Note: the PDK is modified. The flow below ran on ASAP7 with modified .lib files, in which the cells' delays, pin capacitances and power were randomly rescaled. The results are therefore not those of the original ASAP7. The other PDK files (.lef, .gds, wire RC) are unchanged.

$ cat src/rtl/mem_port_arbiter_pkg.sv
// Shared definitions for the I/D memory port arbiter: FSM encoding,
// requester select values and the round-robin pick.
package aquila_mem_pkg;

   localparam logic [1:0] S_IDLE  = 2'd0;
   localparam logic [1:0] S_ISSUE = 2'd1;
   localparam logic [1:0] S_WAIT  = 2'd2;
   localparam logic [1:0] S_RESP  = 2'd3;

   localparam logic SEL_I = 1'b0;
   localparam logic SEL_D = 1'b1;

   // With both sides pending, the side not granted last time wins.
   function automatic logic next_sel(input logic i_pend, input logic d_pend,
                                     input logic last_d);
      if (i_pend && d_pend) return last_d ? SEL_I : SEL_D;
      return d_pend ? SEL_D : SEL_I;
   endfunction

endpackage

$ cat src/rtl/mem_port_arbiter_if.sv
// I-side, D-side and downstream memory port signals of the arbiter.
// master: the arbiter itself; slave: the requesters plus memory controller.
interface mem_port_arbiter_if #(
   parameter int XLEN   = 64,
   parameter int CLSIZE = 128
);
   // Requesters hold strobe high until their done pulse and drop it the
   // cycle after; M_strobe_o is a one-cycle pulse answered by one M_done_i.
   logic              I_strobe_i;
   logic [XLEN-1:0]   I_addr_i;
   logic              I_done_o;
   logic [CLSIZE-1:0] I_data_o;
   logic              D_strobe_i;
   logic [XLEN-1:0]   D_addr_i;
   logic              D_rw_i;
   logic [CLSIZE-1:0] D_data_i;
   logic              D_done_o;
   logic [CLSIZE-1:0] D_data_o;
   logic              M_strobe_o;
   logic [XLEN-1:0]   M_addr_o;
   logic              M_rw_o;
   logic [CLSIZE-1:0] M_data_o;
   logic              M_done_i;
   logic [CLSIZE-1:0] M_data_i;

   modport master (
      input  I_strobe_i, I_addr_i, D_strobe_i, D_addr_i, D_rw_i, D_data_i,
             M_done_i, M_data_i,
      output I_done_o, I_data_o, D_done_o, D_data_o,
             M_strobe_o, M_addr_o, M_rw_o, M_data_o
   );

   modport slave (
      output I_strobe_i, I_addr_i, D_strobe_i, D_addr_i, D_rw_i, D_data_i,
             M_done_i, M_data_i,
      input  I_done_o, I_data_o, D_done_o, D_data_o,
             M_strobe_o, M_addr_o, M_rw_o, M_data_o
   );
endinterface

$ cat src/rtl/mem_port_arbiter_capture.sv
// One requester's capture slot: pending flag plus address/rw/data registers,
// loaded on a new strobe and freed by the arbiter's response cycle.
module mem_req_capture #(
   parameter int XLEN   = 64,
   parameter int CLSIZE = 128
) (
   input  logic              clk_i,
   input  logic              rst_i,
   input  logic              strobe_i,
   input  logic [XLEN-1:0]   addr_i,
   input  logic              rw_i,
   input  logic [CLSIZE-1:0] data_i,
   input  logic              release_i,
   output logic              pend_o,
   output logic [XLEN-1:0]   addr_o,
   output logic              rw_o,
   output logic [CLSIZE-1:0] data_o
);

   logic              pend_q, pend_d;
   logic [XLEN-1:0]   addr_q, addr_d;
   logic              rw_q, rw_d;
   logic [CLSIZE-1:0] data_q, data_d;

   // release_i also blocks capture: the strobe is still high in that cycle.
   always_comb begin
      pend_d = pend_q;
      addr_d = addr_q;
      rw_d   = rw_q;
      data_d = data_q;
      if (release_i) begin
         pend_d = 1'b0;
      end else if (strobe_i && !pend_q) begin
         pend_d = 1'b1;
         addr_d = addr_i;
         rw_d   = rw_i;
         data_d = data_i;
      end
   end

   always_ff @(posedge clk_i) begin
      if (rst_i) begin
         pend_q <= 1'b0;
         addr_q <= '0;
         rw_q   <= 1'b0;
         data_q <= '0;
      end else begin
         pend_q <= pend_d;
         addr_q <= addr_d;
         rw_q   <= rw_d;
         data_q <= data_d;
      end
   end

   assign pend_o = pend_q;
   assign addr_o = addr_q;
   assign rw_o   = rw_q;
   assign data_o = data_q;

endmodule

$ cat src/rtl/mem_port_arbiter.sv
// Round-robin arbiter sharing one cache-line memory port between the I-cache
// refill path and the D-cache refill/write-back path, one transaction at a time.
module mem_port_arbiter
   import aquila_mem_pkg::*;
#(
   parameter int XLEN   = 64,
   parameter int CLSIZE = 128
) (
   input  logic                clk_i,
   input  logic                rst_i,
   mem_port_arbiter_if.master  bus,
   output logic                busy_o,
   output logic                grant_d_o,
   output logic [1:0]          dbg_state_o
);

   logic [1:0]        state_q, state_d;
   logic              sel_q, sel_d;
   logic              last_d_q, last_d_d;
   logic [CLSIZE-1:0] i_data_q, i_data_d;
   logic [CLSIZE-1:0] d_data_q, d_data_d;

   logic              i_pend, d_pend;
   logic [XLEN-1:0]   i_addr, d_addr;
   logic              i_rw, d_rw;
   logic [CLSIZE-1:0] i_wdata, d_wdata;
   logic              i_release, d_release;
   logic              drive_m;

   assign i_release = (state_q == S_RESP) && (sel_q == SEL_I);
   assign d_release = (state_q == S_RESP) && (sel_q == SEL_D);

   // The I side only reads, so its rw/data registers always hold zero.
   mem_req_capture #(.XLEN(XLEN), .CLSIZE(CLSIZE)) u_cap_i (
      .clk_i     (clk_i),
      .rst_i     (rst_i),
      .strobe_i  (bus.I_strobe_i),
      .addr_i    (bus.I_addr_i),
      .rw_i      (1'b0),
      .data_i    ({CLSIZE{1'b0}}),
      .release_i (i_release),
      .pend_o    (i_pend),
      .addr_o    (i_addr),
      .rw_o      (i_rw),
      .data_o    (i_wdata)
   );

   mem_req_capture #(.XLEN(XLEN), .CLSIZE(CLSIZE)) u_cap_d (
      .clk_i     (clk_i),
      .rst_i     (rst_i),
      .strobe_i  (bus.D_strobe_i),
      .addr_i    (bus.D_addr_i),
      .rw_i      (bus.D_rw_i),
      .data_i    (bus.D_data_i),
      .release_i (d_release),
      .pend_o    (d_pend),
      .addr_o    (d_addr),
      .rw_o      (d_rw),
      .data_o    (d_wdata)
   );

   always_comb begin
      state_d  = state_q;
      sel_d    = sel_q;
      last_d_d = last_d_q;
      i_data_d = i_data_q;
      d_data_d = d_data_q;
      case (state_q)
         S_IDLE: begin
            if (i_pend || d_pend) begin
               sel_d    = next_sel(i_pend, d_pend, last_d_q);
               last_d_d = (sel_d == SEL_D);
               state_d  = S_ISSUE;
            end
         end
         S_ISSUE: state_d = S_WAIT;
         S_WAIT: begin
            if (bus.M_done_i) begin
               if (sel_q == SEL_D) d_data_d = bus.M_data_i;
               else                i_data_d = bus.M_data_i;
               state_d = S_RESP;
            end
         end
         S_RESP:  state_d = S_IDLE;
         default: state_d = S_IDLE;
      endcase
   end

   always_ff @(posedge clk_i) begin
      if (rst_i) begin
         state_q  <= S_IDLE;
         sel_q    <= SEL_I;
         last_d_q <= 1'b0;
         i_data_q <= '0;
         d_data_q <= '0;
      end else begin
         state_q  <= state_d;
         sel_q    <= sel_d;
         last_d_q <= last_d_d;
         i_data_q <= i_data_d;
         d_data_q <= d_data_d;
      end
   end

   // Downstream fields come straight from the held capture registers,
   // which cannot change while their side is pending.
   assign drive_m        = (state_q == S_ISSUE) || (state_q == S_WAIT);
   assign bus.M_strobe_o = (state_q == S_ISSUE);
   assign bus.M_addr_o   = drive_m ? ((sel_q == SEL_D) ? d_addr  : i_addr)  : '0;
   assign bus.M_rw_o     = drive_m ? ((sel_q == SEL_D) ? d_rw    : i_rw)    : 1'b0;
   assign bus.M_data_o   = drive_m ? ((sel_q == SEL_D) ? d_wdata : i_wdata) : '0;

   assign bus.I_done_o = i_release;
   assign bus.D_done_o = d_release;
   assign bus.I_data_o = i_data_q;
   assign bus.D_data_o = d_data_q;

   assign busy_o      = (state_q != S_IDLE);
   assign grant_d_o   = last_d_q;
   assign dbg_state_o = state_q;

endmodule

$ cat src/flat_wrapper.sv
// flat-port wrapper written by rule: the top's interface ports become plain ports
module mem_port_arbiter_flat import aquila_mem_pkg::*;
#(
   parameter int XLEN   = 64,
   parameter int CLSIZE = 128
)
  (clk_i, rst_i, busy_o, grant_d_o, dbg_state_o, bus_I_strobe_i, bus_I_addr_i, bus_D_strobe_i, bus_D_addr_i, bus_D_rw_i, bus_D_data_i, bus_M_done_i, bus_M_data_i, bus_I_done_o, bus_I_data_o, bus_D_done_o, bus_D_data_o, bus_M_strobe_o, bus_M_addr_o, bus_M_rw_o, bus_M_data_o);
  mem_port_arbiter_if #(.XLEN(XLEN), .CLSIZE(CLSIZE)) bus_i ();
  input  logic clk_i;
  input  logic rst_i;
  output logic busy_o;
  output logic grant_d_o;
  output logic [1:0] dbg_state_o;
  input wire logic [$bits(bus_i.I_strobe_i)-1:0] bus_I_strobe_i;
  input wire logic [$bits(bus_i.I_addr_i)-1:0] bus_I_addr_i;
  input wire logic [$bits(bus_i.D_strobe_i)-1:0] bus_D_strobe_i;
  input wire logic [$bits(bus_i.D_addr_i)-1:0] bus_D_addr_i;
  input wire logic [$bits(bus_i.D_rw_i)-1:0] bus_D_rw_i;
  input wire logic [$bits(bus_i.D_data_i)-1:0] bus_D_data_i;
  input wire logic [$bits(bus_i.M_done_i)-1:0] bus_M_done_i;
  input wire logic [$bits(bus_i.M_data_i)-1:0] bus_M_data_i;
  output wire logic [$bits(bus_i.I_done_o)-1:0] bus_I_done_o;
  output wire logic [$bits(bus_i.I_data_o)-1:0] bus_I_data_o;
  output wire logic [$bits(bus_i.D_done_o)-1:0] bus_D_done_o;
  output wire logic [$bits(bus_i.D_data_o)-1:0] bus_D_data_o;
  output wire logic [$bits(bus_i.M_strobe_o)-1:0] bus_M_strobe_o;
  output wire logic [$bits(bus_i.M_addr_o)-1:0] bus_M_addr_o;
  output wire logic [$bits(bus_i.M_rw_o)-1:0] bus_M_rw_o;
  output wire logic [$bits(bus_i.M_data_o)-1:0] bus_M_data_o;
  assign bus_i.I_strobe_i = bus_I_strobe_i;
  assign bus_i.I_addr_i = bus_I_addr_i;
  assign bus_i.D_strobe_i = bus_D_strobe_i;
  assign bus_i.D_addr_i = bus_D_addr_i;
  assign bus_i.D_rw_i = bus_D_rw_i;
  assign bus_i.D_data_i = bus_D_data_i;
  assign bus_i.M_done_i = bus_M_done_i;
  assign bus_i.M_data_i = bus_M_data_i;
  assign bus_I_done_o = bus_i.I_done_o;
  assign bus_I_data_o = bus_i.I_data_o;
  assign bus_D_done_o = bus_i.D_done_o;
  assign bus_D_data_o = bus_i.D_data_o;
  assign bus_M_strobe_o = bus_i.M_strobe_o;
  assign bus_M_addr_o = bus_i.M_addr_o;
  assign bus_M_rw_o = bus_i.M_rw_o;
  assign bus_M_data_o = bus_i.M_data_o;
  mem_port_arbiter #(.XLEN(XLEN), .CLSIZE(CLSIZE)) u_core (.clk_i(clk_i), .rst_i(rst_i), .bus(bus_i), .busy_o(busy_o), .grant_d_o(grant_d_o), .dbg_state_o(dbg_state_o));
endmodule
$ cat config.mk
export PLATFORM = asap7
export DESIGN_NAME = mem_port_arbiter_flat
export DESIGN_NICKNAME = d
export VERILOG_FILES = /design/src/rtl/mem_port_arbiter_pkg.sv /design/src/rtl/mem_port_arbiter_if.sv /design/src/rtl/mem_port_arbiter_capture.sv /design/src/rtl/mem_port_arbiter.sv /design/src/flat_wrapper.sv
export SDC_FILE = /design/constraint.sdc
export NUM_CORES = 1
export LEC_CHECK = 0
export BUFFER_PORTS_ARGS = -buffer_cell BUFx4_ASAP7_75t_R
export CORE_MARGIN = 1
export CORE_UTILIZATION = 49
export CORNER = WC
export CTS_CLUSTER_DIAMETER = 20
export DETAILED_ROUTE_END_ITERATION = 6
export GPL_TIMING_DRIVEN = 0
export PLACE_DENSITY_LB_ADDON = 0.15
export SYNTH_ARGS = -nofsm -noshare
export SYNTH_HDL_FRONTEND = slang
export SYNTH_SLANG_ARGS = --single-unit
export WC_NLDM_LIB_FILES = /design/modified/asap7sc7p5t_AO_RVT_SS_nldm_211120.lib /design/modified/asap7sc7p5t_INVBUF_RVT_SS_nldm_220122.lib /design/modified/asap7sc7p5t_OA_RVT_SS_nldm_211120.lib /design/modified/asap7sc7p5t_SIMPLE_RVT_SS_nldm_211120.lib /design/modified/asap7sc7p5t_SEQ_RVT_SS_nldm_220123.lib
$ cat constraint.sdc
# times in ps, capacitances in fF
create_clock -name clk_i -period 437 [get_ports clk_i]
set_input_delay 43.7 -clock clk_i [delete_from_list [all_inputs] [get_ports clk_i]]
set_output_delay 43.7 -clock clk_i [all_outputs]
set_load 1 [all_outputs]
$ cat asap7_excerpts/config.mk
# Some lines of asap7/config.mk
# A value set with ?= is a default, which the design's own settings replace.
export DONT_USE_CELLS          = *x1p*_ASAP7* *xp*_ASAP7*
export DONT_USE_CELLS          += SDF* ICG*
export IO_PLACER_H             ?= M4
export IO_PLACER_V             ?= M5
export MIN_ROUTING_LAYER       ?= M2
export MIN_CLK_ROUTING_LAYER   ?= M4
export MAX_ROUTING_LAYER       ?= M7
$ cat asap7_excerpts/tech.lef
# Some lines of asap7/lef/asap7_tech_1x_201209.lef
LAYER M2
  TYPE ROUTING ;
  DIRECTION HORIZONTAL ;
  WIDTH 0.018 ;
  PITCH 0.045 0.036 ;
END M2
LAYER M3
  TYPE ROUTING ;
  DIRECTION VERTICAL ;
  PITCH 0.036 ;
  WIDTH 0.018 ;
END M3
LAYER M4
  TYPE ROUTING ;
  DIRECTION HORIZONTAL ;
  PITCH 0.048 ;
  WIDTH 0.024 ;
END M4
LAYER M5
  TYPE ROUTING ;
  DIRECTION VERTICAL ;
  PITCH 0.048 ;
  WIDTH 0.024 ;
END M5
LAYER M6
  TYPE ROUTING ;
  DIRECTION HORIZONTAL ;
  PITCH 0.064 ;
  WIDTH 0.032 ;
END M6
LAYER M7
  TYPE ROUTING ;
  DIRECTION VERTICAL ;
  PITCH 0.064 ;
  WIDTH 0.032 ;
  TYPE ROUTING ;
  DIRECTION VERTICAL ;
END M7
# Some lines of asap7/lef/asap7sc7p5t_28_R_1x_220121a.lef
SITE asap7sc7p5t
  CLASS CORE ;
  SIZE 0.054 BY 0.270 ;
END asap7sc7p5t
$ cat asap7_excerpts/setRC.tcl
# Some lines of asap7/setRC.tcl
# kohm/um and fF/um, for estimates until the routed wires are extracted.
set_layer_rc -layer M2 -resistance 4.62311E-02 -capacitance 1.84542E-01
set_layer_rc -layer M3 -resistance 3.63251E-02 -capacitance 1.53955E-01
set_layer_rc -layer M4 -resistance 2.03083E-02 -capacitance 1.89434E-01
set_layer_rc -layer M5 -resistance 1.93005E-02 -capacitance 1.71593E-01
set_layer_rc -layer M6 -resistance 1.18619E-02 -capacitance 1.76146E-01
set_layer_rc -layer M7 -resistance 1.25311E-02 -capacitance 1.47030E-01
set_wire_rc -signal -resistance 3.23151E-02 -capacitance 1.73323E-01
set_wire_rc -clock -resistance 5.13971E-02 -capacitance 1.44549E-01
$ cat asap7_excerpts/modified/cells.lib
/* modified .lib (not the original values) */
/* An excerpt, not the whole library; the values are the modified ones that the flow read. It holds,
   for a selection of cell families, the type with the most total area after synthesis of run 1. It
   also covers part of the worst setup path after synthesis of run 1. Delay tables are given for
   some arcs of that path, cut to the rows and columns near its slews and loads. Further tables are
   examples, with their first few index points only. All files have the units and conditions of the
   first. Other cells, attributes and tables are omitted. */
/* /design/modified/asap7sc7p5t_AO_RVT_SS_nldm_211120.lib (modified) */
library (asap7sc7p5t_AO_RVT_SS_nldm_211120) {
  delay_model : table_lookup;
  capacitive_load_unit (1,ff);
  leakage_power_unit : "1pW";
  time_unit : "1ps";
  voltage_unit : "1V";
  nom_voltage : 0.63;
  lu_table_template (delay_template_7x7_x1) {
    variable_1 : input_net_transition;
    variable_2 : total_output_net_capacitance;
  }
  cell (AO21x1_ASAP7_75t_R) {
    area : 0.08748;
    leakage_power () {
      value : 957.342;
    }
    pin (Y) {
      direction : output;
      function : "(A1 * A2) + (B)";
      max_capacitance : 46.08;
      timing () {
        related_pin : "A1";
        timing_sense : positive_unate;
        timing_type : combinational;
        cell_rise (delay_template_7x7_x1) {
          index_1 ("5, 10, 20");
          index_2 ("0.72, 1.44, 2.88");
          values ( \
            "22.0774, 26.7753, 35.4307", \
            "23.2071, 27.9078, 36.562", \
            "25.3922, 30.0623, 38.7193" \
          );
        }
      }
    }
    pin (A1) {
      direction : input;
      capacitance : 0.560812;
    }
    pin (A2) {
      direction : input;
      capacitance : 0.575795;
    }
    pin (B) {
      direction : input;
      capacitance : 0.576764;
    }
  }
}
/* /design/modified/asap7sc7p5t_INVBUF_RVT_SS_nldm_220122.lib (modified) */
library (asap7sc7p5t_INVBUF_RVT_SS_nldm_211120) {
  lu_table_template (delay_template_7x7_x1) {
    variable_1 : input_net_transition;
    variable_2 : total_output_net_capacitance;
  }
  power_lut_template (power_template_7x7_x1) {
    variable_1 : input_transition_time;
    variable_2 : total_output_net_capacitance;
  }
  cell (BUFx2_ASAP7_75t_R) {
    area : 0.0729;
    leakage_power () {
      value : 1867.04;
    }
    pin (Y) {
      direction : output;
      function : "A";
      max_capacitance : 92.16;
      timing () {
        related_pin : "A";
        timing_sense : positive_unate;
        timing_type : combinational;
        cell_rise (delay_template_7x7_x1) {
          index_1 ("10, 20, 40");
          index_2 ("1.44, 2.88, 5.76");
          values ( \
            "30.7759, 37.002, 48.1886", \
            "34.9795, 41.1494, 52.4627", \
            "42.9413, 49.1352, 60.459" \
          );
        }
      }
      internal_power () {
        related_pin : "A";
        rise_power (power_template_7x7_x1) {
          index_1 ("5, 10");
          index_2 ("1.44, 2.88, 5.76");
          values ( \
            "0.076683, 0.0801758, 0.0829091", \
            "0.075623, 0.0789986, 0.0817611" \
          );
        }
      }
    }
    pin (A) {
      direction : input;
      capacitance : 0.37481;
    }
  }
  cell (BUFx6f_ASAP7_75t_R) {
    area : 0.1458;
    pin (Y) {
      direction : output;
      function : "A";
      max_capacitance : 184.32;
      timing () {
        related_pin : "A";
        timing_sense : positive_unate;
        timing_type : combinational;
        cell_fall (delay_template_7x7_x1) {
          index_1 ("20, 40, 80, 160");
          index_2 ("2.88, 5.76, 11.52");
          values ( \
            "33.7056, 37.6652, 44.2706", \
            "41.7559, 45.7426, 52.3133", \
            "53.6102, 57.8966, 64.8594", \
            "69.2481, 73.984, 81.4308" \
          );
        }
      }
    }
    pin (A) {
      direction : input;
      capacitance : 0.828238;
    }
  }
  cell (INVx1_ASAP7_75t_R) {
    area : 0.04374;
    leakage_power () {
      value : 381.865;
    }
    pin (Y) {
      direction : output;
      function : "!A";
      max_capacitance : 46.08;
      timing () {
        related_pin : "A";
        timing_sense : negative_unate;
        timing_type : combinational;
        cell_rise (delay_template_7x7_x1) {
          index_1 ("5, 10, 20");
          index_2 ("0.72, 1.44, 2.88");
          values ( \
            "8.94243, 13.161, 21.4908", \
            "10.535, 14.7826, 23.122", \
            "13.689, 18.0259, 26.384" \
          );
        }
      }
    }
    pin (A) {
      direction : input;
      capacitance : 0.630855;
    }
  }
}
/* /design/modified/asap7sc7p5t_OA_RVT_SS_nldm_211120.lib (modified) */
library (asap7sc7p5t_OA_RVT_SS_nldm_211120) {
  lu_table_template (delay_template_7x7_x1) {
    variable_1 : input_net_transition;
    variable_2 : total_output_net_capacitance;
  }
  power_lut_template (power_template_7x7_x1) {
    variable_1 : input_transition_time;
    variable_2 : total_output_net_capacitance;
  }
  cell (OA211x2_ASAP7_75t_R) {
    area : 0.11664;
    leakage_power () {
      value : 2312.06;
    }
    pin (Y) {
      direction : output;
      function : "(A1 * B * C) + (A2 * B * C)";
      max_capacitance : 92.16;
      timing () {
        related_pin : "A2";
        timing_sense : positive_unate;
        timing_type : combinational;
        cell_rise (delay_template_7x7_x1) {
          index_1 ("20, 40");
          index_2 ("1.44, 2.88");
          values ( \
            "56.9112, 65.7815", \
            "65.5176, 74.3643" \
          );
        }
      }
      internal_power () {
        related_pin : "C";
        when : "(!A1 * A2 * B)";
        rise_power (power_template_7x7_x1) {
          index_1 ("5, 10, 20");
          index_2 ("1.44, 2.88, 5.76");
          values ( \
            "0.0764281, 0.078431, 0.0812787", \
            "0.0760688, 0.0780775, 0.0809517", \
            "0.075436, 0.0776042, 0.0804381" \
          );
        }
      }
    }
    pin (A1) {
      direction : input;
      capacitance : 0.36654;
    }
    pin (A2) {
      direction : input;
      capacitance : 0.389936;
    }
    pin (B) {
      direction : input;
      capacitance : 0.295603;
    }
    pin (C) {
      direction : input;
      capacitance : 0.303876;
    }
  }
}
/* /design/modified/asap7sc7p5t_SIMPLE_RVT_SS_nldm_211120.lib (modified) */
library (asap7sc7p5t_SIMPLE_RVT_SS_nldm_211120) {
  lu_table_template (delay_template_7x7_x1) {
    variable_1 : input_net_transition;
    variable_2 : total_output_net_capacitance;
  }
  cell (AND3x1_ASAP7_75t_R) {
    area : 0.08748;
    leakage_power () {
      value : 1191.16;
    }
    pin (Y) {
      direction : output;
      function : "(A * B * C)";
      max_capacitance : 46.08;
      timing () {
        related_pin : "A";
        timing_sense : positive_unate;
        timing_type : combinational;
        cell_rise (delay_template_7x7_x1) {
          index_1 ("5, 10");
          index_2 ("0.72, 1.44");
          values ( \
            "33.0103, 39.0153", \
            "34.2563, 40.2259" \
          );
        }
      }
    }
    pin (A) {
      direction : input;
      capacitance : 0.427961;
    }
    pin (B) {
      direction : input;
      capacitance : 0.398684;
    }
    pin (C) {
      direction : input;
      capacitance : 0.398068;
    }
  }
  cell (NAND2x1_ASAP7_75t_R) {
    area : 0.08748;
    leakage_power () {
      value : 469.154;
    }
    pin (Y) {
      direction : output;
      function : "(!A) + (!B)";
      max_capacitance : 46.08;
      timing () {
        related_pin : "A";
        timing_sense : negative_unate;
        timing_type : combinational;
        cell_rise (delay_template_7x7_x1) {
          index_1 ("10, 20, 40");
          index_2 ("0.72, 1.44, 2.88");
          values ( \
            "16.0842, 20.719, 29.7534", \
            "19.5093, 24.116, 33.1506", \
            "25.9654, 31.2412, 40.4327" \
          );
        }
      }
    }
    pin (A) {
      direction : input;
      capacitance : 0.971144;
    }
    pin (B) {
      direction : input;
      capacitance : 0.970666;
    }
  }
  cell (NOR2x1_ASAP7_75t_R) {
    area : 0.08748;
    leakage_power () {
      value : 703.316;
    }
    pin (Y) {
      direction : output;
      function : "(!A * !B)";
      max_capacitance : 46.08;
      timing () {
        related_pin : "A";
        timing_sense : negative_unate;
        timing_type : combinational;
        cell_rise (delay_template_7x7_x1) {
          index_1 ("5, 10");
          index_2 ("0.72, 1.44");
          values ( \
            "13.9447, 18.5948", \
            "15.5768, 20.2614" \
          );
        }
      }
    }
    pin (A) {
      direction : input;
      capacitance : 0.883793;
    }
    pin (B) {
      direction : input;
      capacitance : 0.898315;
    }
  }
  cell (OR3x1_ASAP7_75t_R) {
    area : 0.08748;
    pin (Y) {
      direction : output;
      function : "(A) + (B) + (C)";
      max_capacitance : 46.08;
      timing () {
        related_pin : "C";
        timing_sense : positive_unate;
        timing_type : combinational;
        cell_fall (delay_template_7x7_x1) {
          index_1 ("20, 40");
          index_2 ("0.72, 1.44, 2.88");
          values ( \
            "49.993, 55.9557, 65.7063", \
            "53.9584, 59.914, 69.6314" \
          );
        }
      }
    }
    pin (A) {
      direction : input;
      capacitance : 0.450327;
    }
    pin (B) {
      direction : input;
      capacitance : 0.41894;
    }
    pin (C) {
      direction : input;
      capacitance : 0.419368;
    }
  }
  cell (OR4x1_ASAP7_75t_R) {
    area : 0.10206;
    leakage_power () {
      value : 588.781;
    }
    pin (Y) {
      direction : output;
      function : "(A) + (B) + (C) + (D)";
      max_capacitance : 46.08;
    }
    pin (A) {
      direction : input;
      capacitance : 0.45427;
    }
    pin (B) {
      direction : input;
      capacitance : 0.418102;
    }
    pin (C) {
      direction : input;
      capacitance : 0.414799;
    }
    pin (D) {
      direction : input;
      capacitance : 0.430456;
    }
  }
  cell (XOR2x2_ASAP7_75t_R) {
    area : 0.16038;
    leakage_power () {
      value : 2501.56;
    }
    pin (Y) {
      direction : output;
      function : "(A * !B) + (!A * B)";
      max_capacitance : 92.16;
      timing () {
        related_pin : "A";
        timing_sense : positive_unate;
        timing_type : combinational;
        when : "!B";
        cell_rise (delay_template_7x7_x1) {
          index_1 ("5, 10, 20");
          index_2 ("1.44, 2.88");
          values ( \
            "31.7487, 37.6169", \
            "33.1486, 39.0043", \
            "35.5602, 41.4157" \
          );
        }
      }
    }
    pin (A) {
      direction : input;
      capacitance : 0.618496;
    }
    pin (B) {
      direction : input;
      capacitance : 0.657844;
    }
  }
}
/* /design/modified/asap7sc7p5t_SEQ_RVT_SS_nldm_220123.lib (modified) */
library (asap7sc7p5t_SEQ_RVT_SS_nldm_220123) {
  lu_table_template (delay_template_7x7) {
    variable_1 : input_net_transition;
    variable_2 : total_output_net_capacitance;
  }
  power_lut_template (passive_power_template_7x1) {
    variable_1 : input_transition_time;
  }
  cell (DFFHQNx1_ASAP7_75t_R) {
    area : 0.2916;
    leakage_power () {
      value : 3211.2;
    }
    pin (QN) {
      direction : output;
      function : "IQN";
      max_capacitance : 46.08;
      timing () {
        related_pin : "CLK";
        timing_sense : non_unate;
        timing_type : rising_edge;
        cell_fall (delay_template_7x7) {
          index_1 ("5, 10");
          index_2 ("0.72, 1.44, 2.88");
          values ( \
            "88.2474, 98.8819, 115.622", \
            "90.5679, 101.197, 117.953" \
          );
        }
      }
    }
    pin (CLK) {
      direction : input;
      capacitance : 0.366243;
      internal_power () {
        when : "(!D * !QN)";
        fall_power (passive_power_template_7x1) {
          index_1 ("5, 10");
          values ( \
            "0.257242, 0.256043" \
          );
        }
      }
    }
    pin (D) {
      direction : input;
      capacitance : 0.430275;
    }
    ff (IQN,IQNN) {
      clocked_on : "CLK";
      next_state : "!D";
    }
  }
}
The following results are with the modified .lib, not the original.
=== The excerpt's cells in the synthesized netlist of run 1 ===
{| class="wikitable"
|+ Cells by type
! cell !! number !! area of all instances (um^2)
|-
| DFFHQNx1 || 518 || 151.049
|-
| OA211x2 || 515 || 60.070
|-
| BUFx2 || 736 || 53.654
|-
| INVx1 || 521 || 22.789
|-
| AND3x1 || 194 || 16.971
|-
| AO21x1 || 194 || 16.971
|-
| OR4x1 || 128 || 13.064
|-
| OR3x1 || 129 || 11.285
|-
| NAND2x1 || 69 || 6.036
|-
| BUFx6f || 18 || 2.624
|-
| NOR2x1 || 2 || 0.175
|-
| XOR2x2 || 1 || 0.160
|-
| types not in the excerpt (8) || 266 || 30.953
|-
| total || 3291 || 385.801
|}

=== Slew, load and delay along the worst setup path after synthesis of run 1 ===
No wires, ideal clock.

* Path kind: register to register
* Clock arrival at the launching flip-flop: 0.0 ps

{| class="wikitable"
|+ Arc by arc
! cell !! pins !! edges !! input slew (ps) !! output load (fF) !! cell delay (ps) !! output arrival (ps)
|-
| DFFHQNx1 || CLK to QN || rise to fall || 0.0 || 0.83 || 87.5 || 87.5
|-
| BUFx6f || A to Y || fall to fall || 41.0 || 5.73 || 46.0 || 133.5
|-
| OR3x1 || C to Y || fall to fall || 20.6 || 0.83 || 51.0 || 184.5
|-
| BUFx6f || A to Y || fall to fall || 22.0 || 4.87 || 37.3 || 221.8
|-
| NAND2x1 || A to Y || fall to rise || 18.3 || 1.62 || 24.7 || 246.4
|-
| BUFx3 || A to Y || rise to rise || 32.8 || 4.35 || 45.2 || 291.6
|-
| BUFx3 || A to Y || rise to rise || 31.9 || 3.90 || 43.6 || 335.2
|-
| OA211x2 || A2 to Y || rise to rise || 29.5 || 0.37 || 54.4 || 389.6
|-
| BUFx2 || A to Y || rise to rise || 20.9 || 0.43 || 31.0 || 420.6
|}

* Data arrival time: 420.6 ps
* Data required time: 401.3 ps
* Setup slack: -19.3 ps

The following results are with the modified .lib, not the original.
==> flow_metrics.py, run 1 <==
metrics = {
    "worst_setup_path": {
        "critical_path_class": "reg2out",
        "critPathLaunchType": "flop",
        "r2r_slack_ps": -129,
        "r2r-end": "u_core.u_cap_d.data_o[69]",
        "r2r_start": "u_core.sel_q",
        "crit_required_ps": 393,
        "crit_chain": "BUFx6f > XOR2x2 > BUFx6f > BUFx12f > BUFx12f > AND3x1 > BUFx6f",
        "path_max_fanout": 7,
        "r2r_cells": 11,
        "crit_top_cell": "BUFx6f",
        "end_kind": "output port",
        "worstPathArrival_ps": 591,
        "slowest_stage": "DFFHQNx1",
        "slowest_delay_ps": 116,
    },
    "drt": {
        "drt_wl_total_um": 12500,
        "viasPerCell": 7.21,
        "drc_errors": 0,
        "drt_iter0_markers": 900,
        "drt_pre_antenna_iters": 4,
        "wl_per_cell_um": 2.71,
        "postRouteAntennaNets": 0,
        "vias": 33235,
    },
    "synth": {
        "synth_area_um2": 386,
        "ys_seq_area_share_pct": 39.2,
        "synthFlopType": "DFFHQNx1",
        "ys_seq_elements": 518,
        "async_flop_share_pct": 0,
        "synth_top_cell_area_share_pct": 39.2,
        "yosysUniqueCellTypes": 20,
        "synth_most_common_cell": "BUFx2",
        "synth_common_cells": "736 x BUFx2, 521 x INVx1, 518 x DFFHQNx1",
        "yosys.area.top_type": "DFFHQNx1",
        "syn_nets": 3681,
        "syn-instance-count": 3291,
        "synth.avg_cell_area_um2": 0.117,
        "ys_top_cells_by_area": "DFFHQNx1 39%, OA211x2 16%, BUFx2 14%, INVx1 5.9%, AND3x1 4.4%",
        "synth_warnings": 1,
    },
    "global_routing": {
        "grt_max_degree": 19,
        "track_usage_pct": 15.5,
        "grt_pass1_vias": 29352,
        "grt_first_pass_wirelength_um": 17300,
        "gr-total-overflow": 0,
    },
    "timing": {
        "setup_slack_ps": -198,
        "whs_ps": 8.11,
        "final-setup-viol-count": 708,
        "period_share_pct": 145,
        "clock_skew_ps": 14.6,
        "rsz0062_at_grt": "true",
        "hold_viol_final": 0,
        "finalSetupTns_ps": -71805,
        "slew_viol_final": 0,
        "worst_pin_slew_ps": 115,
        "fmax_ghz": 1.57,
        "slew_headroom_pct": 64.0,
        "period_minus_slack_ps": 635,
    },
    "power": {
        "p_leak_nw": 9020,
        "ir_drop_mv": 2.15,
        "power_mw": 2.09,
        "power.density_nw_per_um2": 3850,
    },
    "worst_hold_path": {
        "holdPathStages": 3,
        "hold_class": "in2reg",
        "hold_start": "bus_D_data_i[126]",
        "worstHoldEndpoint": "u_core.u_cap_d.data_o[126]",
    },
    "layout": {
        "final_net_count": 4716,
        "layout-drive-gt1-share_pct": 58.5,
        "area_delta_synth_final_pct": 40.8,
        "diodes": 0,
        "stdcell_area_um2": 543,
    },
    "die": {
        "io_pins": 846,
        "dieArea_um2": 904,
        "std_cell_rows": 103,
        "core_um2": 779,
        "die_width_um": 30.1,
        "die_h_um": 30.1,
        "start_util_pct": 49.5,
    },
    "clock_network": {
        "cts_tree": "done",
        "clkLatencyLatePin_ps": 151,
        "clock_sinks": 518,
        "h-tree-depth": 2,
        "numCtsBuffers": 38,
        "cts-root-buf": "BUFx8",
        "cts.reportedPaths.clkPinSlew_ps": 22,
        "ctsLongestPathBuffers": 3,
    },
    "outcome": {
        "violations": "negative setup slack",
        "status": "complete, but fails checks",
    },
    "placement": {
        "dpl.hpwl_um": 9220,
        "dp_slack_ps": -169,
        "place_congestion": 0.605,
        "dpl_cell_area_um2": 481,
        "port-buffer-count": 845,
    },
    "run": {
        "drv_cap": 0,
    },
}
[kinds of logic (layout without fill, tap and decap cells)]
group                     count (synthesis)  count (layout)  synth area share [%]
and+or+nand+nor                         530             530                  12.5
AOI/OAI and AO/OA                       775             775                  23.4
DFF                                     518             518                  39.2
xor gates and xnor gates                  1               1                0.0416
buffers and inverters                  1467            2527                  24.9
[metal layers]
| layer | GRT usage (%) | wire [um] |
|---|---|---|
| M4 | 8.65 | 1880 |
| M3 | 29.0 | 5620 |
| M5 | 5.69 | 731 |
| M2 | 33.1 | 4260 |
| M6 | 0 | 2 |
| M7 | 0 | 0 |
[cells in the final DEF, fill, tap and decap left out, drive strengths merged]
cell type,instances
AND4,3
AND2,3
NOR2,2
OR3,129
OR2,2
OA21,2
OR4,128
BUF,1998
AOI221,64
INV,529
AO21,194
DFFHQN,518
XOR2,1
OA211,515
AND3,194
NAND2,69
[sequential cells by signal, summed over array words and instances, names as in the netlist]
| name | flops |
|---|---|
| u_core.bus.D_data_o | 128 |
| u_core.bus.I_data_o | 128 |
| u_core.u_cap_d.data_o | 128 |
| u_core.u_cap_d.addr_o | 64 |
| u_core.u_cap_i.addr_o | 64 |
| u_core.dbg_state_o | 2 |
| u_core.sel_q | 1 |
| u_core.u_cap_d.pend_o | 1 |
| u_core.u_cap_d.rw_o | 1 |
| u_core.u_cap_i.pend_o | 1 |
[critical path, delay by kind of cell (launching register included)]
kind	cells	cell delay [ps]
buf+inv	5	201
flops	1	116
xor+xnor	1	76
simple gates	1	45
[layout make-up]
| class | count | area (um^2) |
|---|---|---|
| Fill cell | 4005 | 236 |
| Sequential cell | 518 | 151 |
| Timing Repair Buffer | 1360 | 147 |
| Multi-Input combinational cell | 1306 | 140 |
| Buffer | 580 | 60.3 |
| Inverter | 522 | 23.0 |
| Clock buffer | 58 | 14.2 |
| Tap cell | 258 | 7.52 |
| Clock inverter | 7 | 0.467 |
[how the worst max path moves through the flow]
stage,end,slack [ps],cells after the start,from
global route,bus_M_data_o[48],-216,7,u_core.dbg_state_o[1]
floorplan,u_core.u_cap_d.addr_o[52],-3,8,u_core.sel_q
CTS,bus_M_data_o[92],-206,7,u_core.dbg_state_o[1]
detailed placement,bus_M_data_o[31],-169,8,u_core.sel_q
finish,bus_M_data_o[48],-198,7,u_core.dbg_state_o[1]
global placement,bus_M_data_o[53],-171,8,u_core.sel_q
[stage by stage]
stage               cells  utilization [%]
floorplan            3291                -
global placement     4394             61.7
detailed placement   4394             61.7
CTS                  4533             67.4
global route         4609             69.7
finish               4609             69.7
[timing repair]
item,CTS,global route
setup endpoints to repair,712,715
cloned,26,24
hold buffers,248,151
hold endpoints to repair,247,140
gates resized for setup,673,277
pin swaps,17,28
setup buffers,24,48
[where the power goes]
group          leakage (nW)  total (mW)  switching (mW)  internal, mW
Combinational          7310       0.718           0.360         0.351
Clock                   300       0.645           0.352         0.292
Sequential             1410       0.727          0.0297         0.696
Total                  9020        2.09           0.742          1.34
Power figures use the tool's default switching activity.
==> inputs of run 2 (changes only) <==
==> constraint.sdc (replaced) <==
# times in ps, capacitances in fF
create_clock -name clk_i -period 437 [get_ports clk_i]
set_input_delay 43.7 -clock clk_i [delete_from_list [all_inputs] [get_ports clk_i]]
set_output_delay 43.7 -clock clk_i [all_outputs]
set_load 0.5 [all_outputs]
The following results are with the modified .lib, not the original.
==> flow_metrics.py, run 2 (synthesized netlist as in run 1, its figures left out) <==
metrics = {
    "outcome": {
        "status": "complete, but fails checks",
        "violations": "negative setup slack",
    },
    "drt": {
        "drt_pre_antenna_iters": 4,
        "wl_m4_um": 1870,
        "wl_per_cell_um": 2.61,
        "drt_wl_total_um": 12200,
        "drc_errors": 0,
        "dr_wl_m3_um": 5460,
        "wl_m2_um": 4160,
        "drt_iter0_markers": 786,
        "viasPerCell": 7.07,
        "postRouteAntennaNets": 0,
        "vias": 33087,
    },
    "worst_setup_path": {
        "r2r_slack_ps": -129,
        "r2r_cells": 12,
        "end_kind": "output port",
        "crit_required_ps": 393,
        "critical_path_class": "reg2out",
        "critPathLaunchType": "flop",
        "r2r_start": "u_core.dbg_state_o[1]",
        "worstPathArrival_ps": 588,
        "path_max_fanout": 6,
        "r2r-end": "u_core.bus.I_data_o[66]",
    },
    "worst_hold_path": {
        "holdPathStages": 5,
        "hold_class": "in2reg",
        "worstHoldEndpoint": "u_core.u_cap_i.addr_o[19]",
        "hold_start": "bus_I_addr_i[19]",
    },
    "placement": {
        "port-buffer-count": 845,
        "dpl_cell_area_um2": 482,
        "dpl.hpwl_um": 9130,
        "placed_cells": 4394,
        "place_congestion": 0.602,
    },
    "timing": {
        "period_share_pct": 144,
        "clock_skew_ps": 14.3,
        "slew_viol_final": 0,
        "fmax_ghz": 1.58,
        "final-setup-viol-count": 709,
        "setup_slack_ps": -194,
        "rsz0062_at_grt": "true",
        "hold_viol_final": 0,
        "worst_pin_slew_ps": 109,
        "slew_headroom_pct": 65.9,
        "period_minus_slack_ps": 631,
    },
    "layout": {
        "multiInputGateArea_um2": 140,
        "n_fill_cell": 4090,
        "diodes": 0,
        "final_cells": 4679,
        "area_delta_synth_final_pct": 40.0,
        "final_net_count": 4782,
        "final-seq-area_um2": 151,
        "final_cell_mix": "750 x BUFx2, 668 x BUFx4, 518 x INVx1, 518 x DFFHQNx1, 515 x OA211x2",
        "mostFrequentLayoutCell": "BUFx2",
        "stdcell_area_um2": 540,
        "layout-drive-gt1-share_pct": 59.1,
    },
    "power": {
        "ir_drop_mv": 2.33,
        "p_leak_nw": 8950,
        "power.density_nw_per_um2": 3840,
    },
    "global_routing": {
        "track_usage_pct": 15.3,
        "grt_first_pass_wirelength_um": 17100,
        "grt_pass1_vias": 29626,
        "gr-total-overflow": 0,
        "grt_max_degree": 20,
    },
    "clock_network": {
        "clock_sinks": 518,
        "h-tree-depth": 2,
        "clkLatencyLatePin_ps": 151,
        "cts_tree": "done",
        "numCtsBuffers": 38,
        "ctsLongestPathBuffers": 3,
        "cts.reportedPaths.clkPinSlew_ps": 24,
        "cts-root-buf": "BUFx8",
    },
    "die": {
        "die_h_um": 30.1,
        "core_um2": 779,
        "std_cell_rows": 103,
        "start_util_pct": 49.5,
        "dieArea_um2": 904,
        "die_width_um": 30.1,
        "io_pins": 846,
    },
    "run": {
        "drv_cap": 0,
    },
}
[run 2: stage by stage]
step / setup slack, ps / setup TNS, ps / power [mW] / utilization (%) / hold slack, ps
2_1_floorplan: -3.22 / -404 / 1.11 / - / 82.5
3_3_place_gp: -166 / -54172 / 1.30 / 61.9 / 107
3_5_place_dp: -164 / -52501 / 1.31 / 61.9 / 107
4_1_cts: -196 / -81940 / 2.03 / 67.2 / 0.00296
5_1_grt: -218 / -86523 / 2.15 / 69.3 / 0.123
6_report: -194 / -74002 / 2.08 / 69.3 / 8.18
[run 2: power by group]
part / switching, mW / internal, mW / total [mW]
sequential: 0.0299 / 0.696 / 0.727
clock: 0.360 / 0.289 / 0.649
combinational: 0.344 / 0.348 / 0.699
total: 0.734 / 1.33 / 2.08
[run 2: layout make-up]
type                            count  share of cell area [%]
Tap cell                          258                    1.39
Multi-Input combinational cell   1306                    25.9
Sequential cell                   518                    28.0
Inverter                          522                    4.26
Timing Repair Buffer             1291                    25.0
Buffer                            715                    12.7
Clock inverter                     10                   0.184
Clock buffer                       59                    2.57
[run 2: worst max path at each step]
stage                                     start                        end  slack [ps]  depth (start not counted)
after floorplan           u_core.dbg_state_o[0]  u_core.u_cap_d.data_o[10]          -3                          8
after global placement             u_core.sel_q          bus_M_data_o[121]        -166                          8
after detailed placement           u_core.sel_q          bus_M_data_o[121]        -164                          8
after CTS                 u_core.dbg_state_o[1]          bus_M_data_o[106]        -196                          7
after global routing      u_core.dbg_state_o[1]           bus_M_data_o[54]        -218                          7
final                     u_core.dbg_state_o[1]           bus_M_data_o[55]        -194                          7
[run 2: worst max-delay path, cell delays in order (launching register included)]
cell and delay [ps]:
DFFHQNx1 115, BUFx6f 47, XOR2x2 73, BUFx6f 48, BUFx12f 38, BUFx12f 32, AND3x1 46, BUFx6f 34
[run 2: metal layers]
metal  part of all wire (%)  track usage [%]  up-vias
M1                        -                -    12638
M2                       34             32.5    17389
M3                       45             29.1     2512
M4                       15             8.63      540
M5                      5.7             4.97        8
M6                    0.057                0        0
M7                        0                0        -
[run 2: repair_timing]
| item | in CTS | in global routing |
|---|---|---|
| gates cloned | 10 | 18 |
| gates resized for setup | 449 | 307 |
| hold buffers | 260 | 120 |
| hold endpoints to repair | 244 | 120 |
| pin swaps | 9 | 21 |
| setup buffers | 10 | 29 |
| setup endpoints to repair | 711 | 709 |
==> inputs of run 3 (changes only) <==
--- a/config.mk
+++ b/config.mk
@@ -9,10 +9,11 @@
 export CORE_MARGIN = 1
 export CORE_UTILIZATION = 49
 export CORNER = WC
-export CTS_CLUSTER_DIAMETER = 20
+export CTS_CLUSTER_DIAMETER = 5
 export DETAILED_ROUTE_END_ITERATION = 6
 export GPL_TIMING_DRIVEN = 0
 export PLACE_DENSITY_LB_ADDON = 0.15
+export RECOVER_POWER = 25
 export SYNTH_ARGS = -nofsm -noshare
 export SYNTH_HDL_FRONTEND = slang
 export SYNTH_SLANG_ARGS = --single-unit
The following results are with the modified .lib, not the original.
==> flow_metrics.py, run 3 (synthesized netlist as in run 1, its figures left out) <==
metrics = {
    "outcome": {
        "status": "complete, but fails checks",
        "violations": "negative setup slack",
    },
    "drt": {
        "viasPerCell": 7.05,
        "vias": 33951,
        "drt_iter0_markers": 792,
        "drc_errors": 0,
        "postRouteAntennaNets": 0,
        "drt_pre_antenna_iters": 4,
        "drt_wl_total_um": 12400,
        "wl_per_cell_um": 2.59,
    },
    "power": {
        "power.density_nw_per_um2": 4560,
        "ir_drop_mv": 2.86,
        "p_leak_nw": 9440,
    },
    "worst_setup_path": {
        "crit_chain": "BUFx6f > XOR2x2 > BUFx6f > BUFx12f > BUFx12f > AND3x1 > BUFx6f",
        "crit_required_ps": 393,
        "slowest_delay_ps": 111,
        "worstPathArrival_ps": 586,
        "critPathTopFamily": "buffers and inverters",
        "crit_top_cell": "BUFx6f",
        "path_max_fanout": 6,
        "end_kind": "output port",
        "path_buf_inv": 5,
        "slowest_stage": "DFFHQNx1",
        "critPathLaunchType": "flop",
        "critical_path_class": "reg2out",
    },
    "layout": {
        "final-seq-area_um2": 151,
        "mostFrequentLayoutCell": "BUFx2",
        "final_net_count": 4878,
        "layout-drive-gt1-share_pct": 60.2,
        "final_cells": 4813,
        "final_cell_mix": "762 x BUFx2, 668 x BUFx4, 519 x INVx1",
        "diodes": 0,
        "n_fill_cell": 3884,
        "area_delta_synth_final_pct": 46.4,
        "finish.utilization_pct": 72.5,
        "multiInputGateArea_um2": 140,
    },
    "timing": {
        "hold_viol_final": 0,
        "period_share_pct": 144,
        "period_minus_slack_ps": 630,
        "worst_pin_slew_ps": 115,
        "setup_slack_ps": -193,
        "final-setup-viol-count": 713,
        "fmax_ghz": 1.59,
        "finalSetupTns_ps": -63693,
        "clock_skew_ps": 13.4,
        "whs_ps": 7.52,
        "rsz0062_at_grt": "true",
        "slew_headroom_pct": 64.2,
        "slew_viol_final": 0,
    },
    "placement": {
        "placed_cells": 4394,
        "port-buffer-count": 845,
        "dp_slack_ps": -164,
        "dpl.hpwl_um": 9130,
        "place_congestion": 0.602,
    },
    "clock_network": {
        "clkLatencyLatePin_ps": 157,
        "cts.reportedPaths.clkPinSlew_ps": 18,
        "cts-root-buf": "BUFx8",
        "numCtsBuffers": 81,
        "h-tree-depth": 3,
        "cts_tree": "done",
        "clock_sinks": 518,
        "ctsLongestPathBuffers": 3,
    },
    "die": {
        "dieArea_um2": 904,
        "start_util_pct": 49.5,
        "io_pins": 846,
        "die_width_um": 30.1,
        "std_cell_rows": 103,
        "core_um2": 779,
        "die_h_um": 30.1,
    },
    "global_routing": {
        "grt_first_pass_wirelength_um": 17400,
        "track_usage_pct": 15.5,
        "gr-total-overflow": 0,
        "grt_max_degree": 15,
        "grt_pass1_vias": 30567,
    },
    "worst_hold_path": {
        "hold_class": "in2reg",
    },
    "run": {
        "drv_cap": 0,
    },
}
-- run 3: path summary, 6_finish.rpt --
path                        startpoint                         to  slack (ps)  cells past startpoint
max              u_core.dbg_state_o[1]           bus_M_data_o[25]        -193                      7
min                   bus_I_addr_i[61]  u_core.u_cap_i.addr_o[61]           8                      5
max reg2reg      u_core.dbg_state_o[1]    u_core.bus.I_data_o[95]        -124                     12
min reg2reg  u_core.u_cap_i.addr_o[60]  u_core.u_cap_i.addr_o[60]         109                      1
-- run 3: final cells by class --
| type | count | area share, % |
|---|---|---|
| inverter | 522 | 4.07 |
| multi-input combinational | 1306 | 24.7 |
| timing repair buffer | 1353 | 24.9 |
| tap | 258 | 1.33 |
| clock inverter | 55 | 0.953 |
| clock buffer | 95 | 4.82 |
| sequential | 518 | 26.7 |
| buffer | 706 | 12.5 |
-- run 3: metrics by stage --
step,instance area [um^2],power (mW)
final,565,2.57
after global routing,565,2.66
after CTS,544,2.52
after detailed placement,482,1.31
after global placement,482,1.30
after floorplan,389,1.11
-- run 3: timing repair --
action	4_1_cts	5_1_grt
setup buffers	5	32
endpoints found under the setup margin	711	709
pin swaps	2	16
resized for setup	439	391
hold endpoints to repair	259	125
hold buffers	313	125
gates cloned	9	25
-- run 3: worst reg2reg max path, delay by kind of cell (launching register included) --
family | cells | stage delay, ps
and+or+nand+nor | 1 | 63
DFF | 1 | 111
AOI/OAI and AO/OA | 1 | 51
buffers and inverters | 10 | 305
-- run 3: power by group --
group,total [mW],leakage (nW),internal [mW],switching [mW]
clock,1.13,624,0.603,0.528
sequential,0.730,1410,0.699,0.0301
combinational,0.710,7400,0.356,0.347
-- run 3: metal layers --
| layer | wire, um | up-vias | part of all wire, % | GRT usage [%] |
|---|---|---|---|---|
| M3 | 5660 | 2679 | 46 | 29.2 |
| M1 | - | 12868 | - | - |
| M5 | 700 | 6 | 5.6 | 5.79 |
| M6 | 5 | 0 | 0.040 | 0 |
| M7 | 0 | - | 0 | 0 |
| M4 | 1930 | 605 | 15 | 8.68 |
| M2 | 4150 | 17793 | 33 | 32.9 |
